File: src/rtl/counter_ctrl.sv
// counter_ctrl: sequences one load-and-count run of an external counter,
// watches the counter's feedback and reports completion, abort or mismatch.
module counter_ctrl #(
  parameter int unsigned WIDTH = 8
) (
  input  logic             clk,
  input  logic             rst,
  input  logic             start,
  input  logic             stop,
  input  logic [WIDTH-1:0] preset,
  input  logic [WIDTH-1:0] target,
  input  logic [WIDTH-1:0] cnt,
  output logic             load,
  output logic             en,
  output logic [WIDTH-1:0] data_in,
  output logic             busy,
  output logic             done,
  output logic             abort,
  output logic             err
);

  typedef enum logic [1:0] {
    IDLE = 2'd0,
    LOAD = 2'd1,
    RUN  = 2'd2,
    DONE = 2'd3
  } state_t;

  state_t           state_q;
  logic [WIDTH-1:0] exp_q;
  logic [WIDTH-1:0] tgt_q;

  logic             mismatch_c;
  logic             last_c;
  logic [WIDTH-1:0] tgt_m1_c;

  // Feedback check and terminal detect: stop one count short so the
  // increment already in flight lands exactly on the target.
  always_comb begin
    tgt_m1_c   = tgt_q - WIDTH'(1);
    mismatch_c = (cnt != exp_q);
    last_c     = (cnt == tgt_m1_c);
  end

  // Run sequencer with registered strobes; pulses default low every cycle.
  always_ff @(posedge clk or posedge rst) begin
    if (rst) begin
      state_q <= IDLE;
      exp_q   <= '0;
      tgt_q   <= '0;
      data_in <= '0;
      load    <= 1'b0;
      en      <= 1'b0;
      busy    <= 1'b0;
      done    <= 1'b0;
      abort   <= 1'b0;
      err     <= 1'b0;
    end else begin
      done  <= 1'b0;
      abort <= 1'b0;
      case (state_q)
        IDLE: begin
          if (start && !stop) begin
            data_in <= preset;
            exp_q   <= preset;
            tgt_q   <= target;
            err     <= 1'b0;
            load    <= 1'b1;
            busy    <= 1'b1;
            state_q <= LOAD;
          end
        end
        LOAD: begin
          load <= 1'b0;
          if (stop) begin
            en      <= 1'b0;
            busy    <= 1'b0;
            abort   <= 1'b1;
            state_q <= IDLE;
          end else if (tgt_q != exp_q) begin
            en      <= 1'b1;
            state_q <= RUN;
          end else begin
            // Zero-length run: nothing to count.
            en      <= 1'b0;
            busy    <= 1'b0;
            done    <= 1'b1;
            state_q <= DONE;
          end
        end
        RUN: begin
          exp_q <= exp_q + WIDTH'(1);
          if (stop) begin
            en      <= 1'b0;
            busy    <= 1'b0;
            abort   <= 1'b1;
            if (mismatch_c) begin
              err <= 1'b1;
            end
            state_q <= IDLE;
          end else if (mismatch_c) begin
            en      <= 1'b0;
            busy    <= 1'b0;
            err     <= 1'b1;
            state_q <= IDLE;
          end else if (last_c) begin
            en      <= 1'b0;
            busy    <= 1'b0;
            done    <= 1'b1;
            state_q <= DONE;
          end
        end
        DONE: begin
          state_q <= IDLE;
        end
        default: begin
          state_q <= IDLE;
        end
      endcase
    end
  end

endmodule
File: config.mk
export PLATFORM = asap7
export DESIGN_NAME = counter_ctrl
export DESIGN_NICKNAME = d
export VERILOG_FILES = /design/src/rtl/counter_ctrl.sv
export SDC_FILE = /design/constraint.sdc
export NUM_CORES = 1
export LEC_CHECK = 0
export ABC_AREA = 0
export BUFFER_PORTS_ARGS = -buffer_cell BUFx4_ASAP7_75t_R
export CAP_MARGIN = 5
export CORE_MARGIN = 1.5
export CORE_UTILIZATION = 51
export CORNER = WC
export DETAILED_ROUTE_END_ITERATION = 8
export PLACE_DENSITY = 0.78
export SYNTH_ARGS = -nofsm -noshare
export SYNTH_HDL_FRONTEND = slang
export SYNTH_SLANG_ARGS = --single-unit
File: constraint.sdc
# times in ps, capacitances in fF
create_clock -name clk -period 400 [get_ports clk]
set_input_delay 80 -clock clk [delete_from_list [all_inputs] [get_ports clk]]
set_output_delay 80 -clock clk [all_outputs]
set_load 2 [all_outputs]
### After elaboration in Yosys (flattened, before gate mapping)

Index checks and enable logic that the tools add are counted.
W data, S select, Z words.

* register bits: 32
* bits of input ports: 28
* output and inout port bits: 14
* logic and storage cells: 68

* add/subtract/negate cells: 2
* equality and inequality tests: 10
* muxes and demuxes: 31
* reduce and logical (&&, ||, !) cells: 15

Operators with widths (number)
* $mux W1: 18
* $ne A8 B8 Y1: 2
* $pmux W8 S2: 1
* $mux W2: 5
* $reduce_and A2 Y1: 5
* $add A8 B1 Y8 const B: 1
* $eq A8 B8 Y1: 1
* $mux W8: 1
* $pmux W1 S2: 4
* $pmux W2 S4: 1
* $sub A8 B1 Y8 const B: 1
* $reduce_bool A2 Y1: 3
* $eq A2 B2 Y1 const B: 2
* $ne A2 B2 Y1 const B: 2
* $ne A4 B4 Y1 const B: 1
* $reduce_and A4 Y1: 1
* $ne A3 B3 Y1 const B: 1
* $pmux W1 S3: 1
* $reduce_and A3 Y1: 1
* $reduce_bool A3 Y1: 1
* $eq A2 B1 Y1 const B: 1
* $logic_not A2 Y1: 1
* $reduce_or A2 Y1: 1
* $logic_and A1 B1 Y1: 1
* $logic_not A1 Y1: 1

### Logic depth before layout (Yosys ltp)

Gate-level depths: netlist (run 1).

* depth after elaboration: 6
* gate-level depth with buffers: 8
* gate-level depth less buffers: 6

### Worst setup path after synthesis (run 1)

No wires, ideal clock.

* path kind: reg-to-reg
* start: register exp_q[1]
* end: register exp_q[7]
* library setup time: 32.5 ps
* arrival time: 429.7 ps
* required time: 367.5 ps
* slack: -62.2 ps
* stages on the path, launching flop included: 8
* path buffers: 1
* period minus slack after synthesis: 462.2 ps
* cells stage by stage: DFFASRHQNx1 > OR3x1 > OR5x2 > OR3x1 > AND3x1 > INVx1 > OA211x2 > BUFx6f

* longest elaborated chain between the ends: 2

RTL lines
* start: declaration: RTL line 30 `logic [WIDTH-1:0] exp_q;`
* start signal: assignment: RTL line 65 `exp_q <= preset;`
* start signal: assignment: RTL line 92 `exp_q <= exp_q + WIDTH'(1);`
* $add A8 B1 Y8: RTL line 92
* $pmux W8 S2: RTL line 61 `case (state_q)`

Every way passes these cells.
A chain may end at the register's enable or synchronous reset.

### Worst setup path after layout (run 1)

* start: register tgt_q[1]
* end: register state_q[0]

* longest elaborated chain between the ends: 4
* elaborated cells between the ends (all ways): 8
* those cells by class: add/sub (1); eq/ne (3); mux (3); reduce/logical (1)

RTL lines
* start: declaration: RTL line 31 `logic [WIDTH-1:0] tgt_q;`
* start signal: assignment: RTL line 66 `tgt_q <= target;`
* $sub A8 B1 Y8 or $ne A8 B8 Y1 (tied branches): RTL line 40, 80
* $eq A8 B8 Y1 or $mux W1 (tied branches): RTL line 42, 80
* $ne A4 B4 Y1 (no line) or $mux W2 (tied branches)
* $reduce_and A2 Y1 (no line) or $pmux W2 S4 (tied branches)
* end signal: assignment: RTL line 48 `state_q <= IDLE;`
* end signal: assignment: RTL line 70 `state_q <= LOAD;`
* end signal: assignment: RTL line 79 `state_q <= IDLE;`
* end: declaration: RTL line 29 `state_t state_q;`

Several ways; a longest one is shown, not always the timed one.

==> impl_metrics.toml, run 1 <==
[run_status]
outcome = "finished with violations"
violations = "setup timing"

[clock_network]
cts_tree = "built"
cts_htree_levels = 2
cts_hold_buf = 0
path_clk_slew_ps = 44
cts_made_buffers = 5
clock_latency_ps = 75
clockBufferDepth = 2
cts.sinks = 32
cts_root_buf = "BUFx2"

[worst_hold_path]
min_path_type = "primary input to flop"

[placed_design]
hpwl_um = 439
place_ws_ps = -21.8
io_buffers = 41
gp_congestion = 0.528

[global_route]
grt_pass1_vias = 2003
overflow = 0
grt_pass1_wl_um = 904
grt_usage = 0.0633
grt_max_degree = 33

[floorplanning]
num_rows = 27
die_w_um = 10.5
fp.dieArea_um2 = 111
die_height_um = 10.5
io_pins = 42
start_util = 0.530
core_area_um2 = 54.3

[sta]
fmax_mhz = 2380
hold_viol = 0
slew_viol_final = 0
worst_slew_pin_slew_ps = 216
setup_viol = 6
maxSlewHeadroom = 0.324
fin_ws_ps = -20.1
period_needed_ps = 420
fin_crit_sh = 1.05
rsz0062_at_grt = "yes"
finClkSkew_ps = 6.26

[critical_path]
required_ps = 452
cp.arrival_ps = 472
crit_chain = "BUFx2 -> XNOR2x2 -> AND4x1 -> AND5x2 -> AND3x1 -> OR3x1 -> AND2x2"
critPathBufInv = 1
cp_slowest_cell = "DFFASRHQNx1"
critPathTopFamily = "simple AND/OR/NAND/NOR gates"
critPathLaunchType = "flop"
criticalPathCategory = "flop to flop"
slowest_delay_ps = 115
path_max_fanout = 4
endpoint_kind = "flop"

[synth]
syn_area_per_cell_um2 = 0.146
ys_ff_latch = 32
synth_async_sr_flop_share = 1.00
yosysUniqueCellTypes = 31
synth_area_um2 = 28.8
yosys_warnings = 1
syn_inst = 197
synth_ff_type = "DFFASRHQNx1"
seq_area_frac_synth = 0.421

[drt]
wl_per_cell_um = 1.57
routedLengthm2_um = 210
viasPerCell = 6.02
num_vias = 2136
first_pass_iters = 4
wl_m3_um = 272
wl_m4_um = 52
drtIter0Drc = 35
route.detailed.drc = 0
postRouteAntennaNets = 0
routed_wl_um = 556

[layout]
drive_gt1_frac = 0.535
diodes = 0
nets = 329
area.growth.synth_to_final_pct = 35.2

[power_and_ir_drop]
p_leak_nw = 396
vdd_drop_max_mv = 1.56
power.total_uw = 245
powerDensity_mw_per_mm2 = 6290

[job]
maxCapViolCount = 0
[power breakdown]
group | internal [mW] | switching (mW)
sequential | 0.0811 | 0.0111
combinational | 0.0654 | 0.0401
clock | 0.0231 | 0.0238
total | 0.170 | 0.0750
[through the flow]
step / hold WS (ps) / instance area, um^2 / util / setup TNS [ps] / cells
floorplan: 82.7 / 30.4 / - / -126 / 228
global placement: 89.6 / 37.6 / 0.692 / -48.5 / 342
detailed placement: 89.1 / 37.6 / 0.692 / -64.0 / 342
CTS: 36.3 / 38.6 / 0.711 / -75.9 / 351
global route: 31.0 / 39.0 / 0.717 / -140 / 355
finish: 38.2 / 39.0 / 0.717 / -79.4 / 355
[cell type report]
class / instances / area [um^2]
repair buffers: 76 / 6.95
inverters: 26 / 1.15
flip-flops and latches: 32 / 12.1
well taps: 54 / 1.57
tie cells: 32 / 1.40
multi-input cells: 128 / 15.0
fillers: 281 / 15.4
clock buffers: 7 / 0.714
[worst paths after layout]
path                                       from                     end  slack, ps  depth (start not counted)
min                                        stop         abort$_DFF_PP0_         38                          2
min reg2reg                    busy$_DFFE_PP0P_        busy$_DFFE_PP0P_         88                          1
max                        tgt_q[1]$_DFFE_PP0P_  state_q[0]$_DFFE_PP0P_        -20                          7
min in group asynchronous                   rst  data_in[7]$_DFFE_PP0P_         63                          2
max reg2reg                tgt_q[1]$_DFFE_PP0P_  state_q[0]$_DFFE_PP0P_        -20                          7
max in group asynchronous                   rst          done$_DFF_PP0_        285                          2
[logic make-up after synthesis]
| family | synth area share |
|---|---|
| AO/OA/AOI/OAI | 0.188 |
| AND/OR/NAND/NOR | 0.172 |
| other | 0.00152 |
| flip-flops | 0.421 |
| XOR/XNOR | 0.150 |
| buffers and inverters | 0.0678 |
[layout by cell type, fill, tap and decap left out, drive strengths merged, types with 4 or more instances in the layout]
cell        n
AND3        6
XOR2        9
AO21        6
OR2         9
TIEHI      32
OR3         7
DFFASRHQN  32
BUF        83
NAND2      12
AND4        4
AND2        6
OA211       6
INV        26
OAI21       4
OA21       23
XNOR2      18
[state kept, by name, indices dropped and copies added, names as in the netlist]
| signal | flops |
|---|---|
| busy | 1 |
| data_in | 8 |
| tgt_q | 8 |
| err | 1 |
| exp_q | 8 |
| state_q | 2 |
| load | 1 |
| done | 1 |
| en | 1 |
| abort | 1 |
[repair_timing]
item                                    4_1_cts  5_1_grt
endpoints found under the hold margin         0        0
pin swaps                                     3        2
setup buffers                                 2        4
resized for setup                             2        1
cloned                                        0        0
endpoints found under the setup margin        6       21
[worst reg2reg max path, stage delays in order, from the launching register on]
cell and delay (ps):
DFFASRHQNx1 115, BUFx2 44, XNOR2x2 43, AND4x1 47, AND5x2 56, AND3x1 41, OR3x1 24, AND2x2 27
[per-layer routing]
metal,share of wire,GRT usage
M7,0,0
M6,0,0
M5,0.036,0.0204
M4,0.094,0.0252
M3,0.49,0.126
M2,0.38,0.136
[cells in the mapped netlist, types with 2 or more instances]
library cell,n,area share
NAND2x1,12,0.036
XOR2x2,9,0.050
NAND3x1,2,0.011
OAI21x1,4,0.016
OA22x2,2,0.010
INVx1,26,0.039
AND3x1,6,0.018
AND2x2,6,0.018
DFFASRHQNx1,32,0.42
OA21x2,23,0.081
XNOR2x2,18,0.10
AO32x1,3,0.012
OR3x1,7,0.021
BUFx2,8,0.020
AO21x1,6,0.018
AND5x1,2,0.0081
OA211x2,6,0.024
AND4x1,4,0.014
OR2x2,9,0.027
Note: power is estimated with default switching activity, not from simulation.
==> run 2, diff against run 1 <==
--- a/config.mk
+++ b/config.mk
@@ -13,6 +13,7 @@
 export CORNER = WC
 export DETAILED_ROUTE_END_ITERATION = 8
 export PLACE_DENSITY = 0.78
+export SETUP_SLACK_MARGIN = 30.0
 export SYNTH_ARGS = -nofsm -noshare
 export SYNTH_HDL_FRONTEND = slang
 export SYNTH_SLANG_ARGS = --single-unit
==> run 2 against run 1 <==
The flow still finishes with violations (setup timing). Clock power is 23% higher. Sequential share of layout area is 0.31 points lower. Core utilization is 0.72 points higher. Final cell count is 1.1% higher. Critical path depth unchanged. First-iteration DRC count up 5.7%. Global-route usage is essentially flat.
==> impl_metrics.toml, run 2 (same netlist as run 1, synthesis figures left out) <==
[drt]
drtIter0Drc = 37
wl_m3_um = 274
wl_per_cell_um = 1.59
viasPerCell = 5.89
postRouteAntennaNets = 0
first_pass_iters = 2
wl_m4_um = 56
routedLengthm2_um = 219
routed_wl_um = 572
num_vias = 2115
route.detailed.drc = 0

[sta]
fmax_mhz = 2340
fin_setup_tns_ps = -99.7
worst_slew_pin_slew_ps = 217
fin_ws_ps = -26.8
setup_viol = 7
maxSlewHeadroom = 0.321
hold_viol = 0
whs_ps = 36.6
period_needed_ps = 427
rsz0062_at_grt = "yes"
finClkSkew_ps = 8.23
fin_crit_sh = 1.07
slew_viol_final = 0

[layout]
layout_common_cells = "41 x BUFx4, 33 x BUFx2, 32 x DFFASRHQNx1, 32 x TIEHIx1, 24 x INVx1"
fill_cells = 274
register_area_um2 = 12.1
post-route-util = 0.724
final_common_cell = "BUFx4"
biggestRegsByFlops = "data_in: 8 flops, exp_q: 8 flops, tgt_q: 8 flops"
diodes = 0
drive_gt1_frac = 0.551
nets = 332
area.growth.synth_to_final_pct = 36.6
finalInstanceArea_um2 = 39.4
multi_input_area_um2 = 14.9

[floorplanning]
io_pins = 42
core_area_um2 = 54.3
start_util = 0.530
num_rows = 27
die_w_um = 10.5
die_height_um = 10.5
fp.dieArea_um2 = 111

[run_status]
violations = "setup timing"
outcome = "finished with violations"

[power_and_ir_drop]
switching_share = 0.296
p_sw_uw = 75.3
p_int_uw = 179
p_leak_nw = 412
p_clk_frac = 0.226
seqPwrFrac = 0.365
power.total_uw = 255
vdd_drop_max_mv = 2.01
comb_power_share = 0.410
powerDensity_mw_per_mm2 = 6470

[clock_network]
cts_tree = "built"
clockBufferDepth = 2
cts_made_buffers = 5
clock_latency_ps = 76
path_clk_slew_ps = 47
cts_hold_buf = 0
cts_root_buf = "BUFx2"
cts.sinks = 32
cts_htree_levels = 2

[critical_path]
criticalPathCategory = "flop to flop"
regToRegSetupSlack_ps = -27
endpoint_kind = "flop"
required_ps = 451
rr_worst_depth = 7
cp.arrival_ps = 478
worstReg2RegEnd = "busy$_DFFE_PP0P_"
r2r-start = "tgt_q[1]$_DFFE_PP0P_"
path_max_fanout = 4
startpoint = "tgt_q[1]$_DFFE_PP0P_"
critPathLaunchType = "flop"

[worst_hold_path]
min_path_type = "primary input to flop"
whs_path_depth = 2
hold_start = "stop"
worstHoldEndpoint = "abort$_DFF_PP0_"

[job]
maxCapViolCount = 0

[placed_design]
place_area_um2 = 37.3
io_buffers = 41
hpwl_um = 438
gp_congestion = 0.521

[global_route]
grt_usage = 0.0631
grt_pass1_vias = 1966
overflow = 0
grt_max_degree = 33
grt_pass1_wl_um = 906
-- run 2: critical path, stage by stage, from the launching register on --
cell and delay (ps):
DFFASRHQNx1 113, BUFx2 41, AND3x1 39, XNOR2x2 55, AND2x2 29, OA211x2 55, AO21x2 48, OAI21x1 22
-- run 2: repair_timing --
item / CTS / global route
setup endpoints to repair: 18 / 20
setup buffers: 4 / 6
pin swaps: 11 / 13
resized for setup: 4 / 10
endpoints found under the hold margin: 0 / 0
gates cloned: 0 / 2
-- run 2: through the flow --
step,setup slack [ps],cells
detailed placement,-23.4,339
global route,-36.8,359
CTS,-24.2,351
finish,-26.8,359
global placement,-21.2,339
floorplan,-48.2,228
-- run 2: worst max path at each step --
stage          depth (start not counted)  slack, ps              endpoint
3_5_place_dp                           6        -23      busy$_DFFE_PP0P_
5_1_grt                                6        -37      busy$_DFFE_PP0P_
4_1_cts                                6        -24      busy$_DFFE_PP0P_
2_1_floorplan                          7        -48  exp_q[7]$_DFFE_PP0P_
6_report                               7        -27      busy$_DFFE_PP0P_
3_3_place_gp                           6        -21        en$_DFFE_PP0P_
-- run 2: final cells by class --
class / instances / area share
tap: 54 / 0.0400
inverter: 26 / 0.0300
clock buffer: 8 / 0.0241
timing repair buffer: 79 / 0.183
sequential: 32 / 0.308
tie: 32 / 0.0356
multi-input combinational: 128 / 0.379
-- run 2: power groups by stage --
stage          clock (mW)  combinational (mW)  sequential, mW
2_1_floorplan           0              0.0726          0.0949
3_3_place_gp            0              0.0988          0.0949
3_5_place_dp            0              0.0996          0.0951
4_1_cts            0.0583               0.102          0.0928
5_1_grt            0.0604               0.109          0.0939
6_report           0.0575               0.104          0.0928
-- run 2: metal layers --
| metal | GRT usage | vias to the layer above | share of wire |
|---|---|---|---|
| M5 | 0.0204 | 0 | 0.037 |
| M4 | 0.0256 | 22 | 0.098 |
| M1 | - | 839 | - |
| M2 | 0.138 | 1140 | 0.38 |
| M7 | 0 | - | 0 |
| M3 | 0.124 | 114 | 0.48 |
| M6 | 0 | 0 | 0 |
==> run 3, diff against run 2 <==
--- a/config.mk
+++ b/config.mk
@@ -11,9 +11,11 @@
 export CORE_MARGIN = 1.5
 export CORE_UTILIZATION = 51
 export CORNER = WC
+export CTS_CLUSTER_DIAMETER = 20
 export DETAILED_ROUTE_END_ITERATION = 8
 export PLACE_DENSITY = 0.78
 export SETUP_SLACK_MARGIN = 30.0
+export SKIP_LAST_GASP = 1
 export SYNTH_ARGS = -nofsm -noshare
 export SYNTH_HDL_FRONTEND = slang
 export SYNTH_SLANG_ARGS = --single-unit
==> constraint.sdc (replaced) <==
# times in ps, capacitances in fF
create_clock -name clk -period 380 [get_ports clk]
set_input_delay 76 -clock clk [delete_from_list [all_inputs] [get_ports clk]]
set_output_delay 76 -clock clk [all_outputs]
set_load 2 [all_outputs]
==> run 3 against run 2 <==
Cell area rose by 5.8%. Clock-buffer cell count fell by 1. The flow still finishes with violations (setup timing). Combinational power rose by 14%. Worst hold slack got worse by 10 ps. Die area did not move. Register-to-register slack got worse by 19 ps. Largest power group unchanged. Wire length rose by 5.2%. First-iteration DRC count fell by 30%. Largest cell class unchanged. Sequential power rose by 5.0%.
==> impl_metrics.toml, run 3 (same netlist as run 1, synthesis figures left out) <==
[layout]
multi_input_area_um2 = 15.4
final_common_cell = "BUFx4"
register_area_um2 = 12.1
nets = 348
biggestRegsByFlops = "data_in: 8 flops, exp_q: 8 flops, tgt_q: 8 flops"
diodes = 0
area.growth.synth_to_final_pct = 44.5
fin_cells = 375
drive_gt1_frac = 0.604
finalInstanceArea_um2 = 41.6
post-route-util = 0.767
layout_common_cells = "41 x BUFx4, 35 x BUFx2, 32 x DFFASRHQNx1, 32 x TIEHIx1, 23 x OA21x2"
fill_cells = 275

[sta]
rsz0062_at_grt = "yes"
fin_crit_sh = 1.12
worst_slew_pin_slew_ps = 217
fin_setup_tns_ps = -299
finClkSkew_ps = 10.9
hold_viol = 0
setup_viol = 11
period_needed_ps = 426
slew_viol_final = 0
maxSlewHeadroom = 0.322
fin_ws_ps = -45.8
fmax_mhz = 2350
whs_ps = 26.3

[power_and_ir_drop]
p_leak_nw = 461
power.total_uw = 266
powerDensity_mw_per_mm2 = 6390
vdd_drop_max_mv = 2.08

[critical_path]
slowest_delay_ps = 127
critPathLaunchType = "flop"
required_ps = 428
endpoint_kind = "flop"
cp_slowest_cell = "DFFASRHQNx1"
path_max_fanout = 4
cp.arrival_ps = 474
criticalPathCategory = "flop to flop"
crit_chain = "XOR2x2 -> AND4x1 -> AND5x2 -> AND3x1 -> OR3x1 -> AND2x2"

[floorplanning]
num_rows = 27
io_pins = 42
die_w_um = 10.5
fp.dieArea_um2 = 111
die_height_um = 10.5
start_util = 0.530
core_area_um2 = 54.3

[global_route]
grt_pass1_wl_um = 957
m3_usage = 0.135
use_m4 = 0.0252
grt_usage = 0.0676
m2_usage = 0.150
grt_max_degree = 33
overflow = 0
busiest_layer = "M2"
grt_pass1_vias = 2090

[drt]
wl_per_cell_um = 1.61
first_pass_iters = 2
num_vias = 2206
routed_wl_um = 602
postRouteAntennaNets = 0
route.detailed.drc = 0
viasPerCell = 5.88
drtIter0Drc = 26

[clock_network]
clockBufferDepth = 2
path_clk_slew_ps = 54
clock_latency_ps = 78
cts_made_buffers = 5
cts_tree = "built"
cts.sinks = 32
cts_hold_buf = 0
cts_root_buf = "BUFx2"
cts_htree_levels = 2

[run_status]
outcome = "finished with violations"
violations = "setup timing"

[placed_design]
hpwl_um = 455
place_ws_ps = -43.3
gp_congestion = 0.511
dp.cells = 349
place_area_um2 = 38.1
io_buffers = 41

[job]
maxCapViolCount = 0

[worst_hold_path]
min_path_type = "primary input to flop"
-- run 3: cell types whose count changed in the layout (fill, tap and decap cells not counted), moves of 2 or more --
cell,delta
BUFx3,+6
INVx1,-2
BUFx6f,+7
BUFx2,+2
NAND2x1,-9
NAND2x2,+9
INVx2,+3
-- run 3: timing repair --
item / 4_1_cts / 5_1_grt
setup endpoints to repair: 29 / 30
gates resized for setup: 36 / 8
gates cloned: 2 / 0
hold endpoints to repair: 0 / 0
setup buffers: 10 / 6
pin swaps: 9 / 12
-- run 3: path summary, 6_finish.rpt --
kind	startpoint	to	slack, ps	cells past startpoint
setup / recovery	exp_q[2]$_DFFE_PP0P_	state_q[0]$_DFFE_PP0P_	-46	6
hold / removal	stop	abort$_DFF_PP0_	26	2
setup reg to reg	exp_q[2]$_DFFE_PP0P_	state_q[0]$_DFFE_PP0P_	-46	6
hold reg to reg	busy$_DFFE_PP0P_	busy$_DFFE_PP0P_	88	1
max in group asynchronous	rst	tgt_q[3]$_DFFE_PP0P_	268	2
min in group asynchronous	rst	data_in[6]$_DFFE_PP0P_	55	2
-- run 3: report_power, final --
part / leakage (nW) / total [mW] / internal (mW) / switching, mW
registers: 81.0 / 0.0974 / 0.0854 / 0.0119
logic: 369 / 0.119 / 0.0744 / 0.0446
clock network: 11.0 / 0.0495 / 0.0220 / 0.0275
-- run 3: final cells by class --
class,count,share of cell area
well taps,54,0.0378
flip-flops and latches,32,0.291
clock inverters,1,0.00175
inverters,26,0.0287
tie cells,32,0.0336
repair buffers,95,0.221
clock buffers,7,0.0154
multi-input cells,128,0.370
-- run 3: worst max-delay path, delay by kind of cell, from the launching register on --
family / cells / cell delay, ps
xor gates and xnor gates: 1 / 63
DFF: 1 / 127
and+or+nand+nor: 5 / 203
-- run 3: metal layers --
layer,routed length [um],share of wire
M7,0,0
M5,17,0.028
M3,297,0.49
M6,0,0
M2,234,0.39
M4,53,0.088
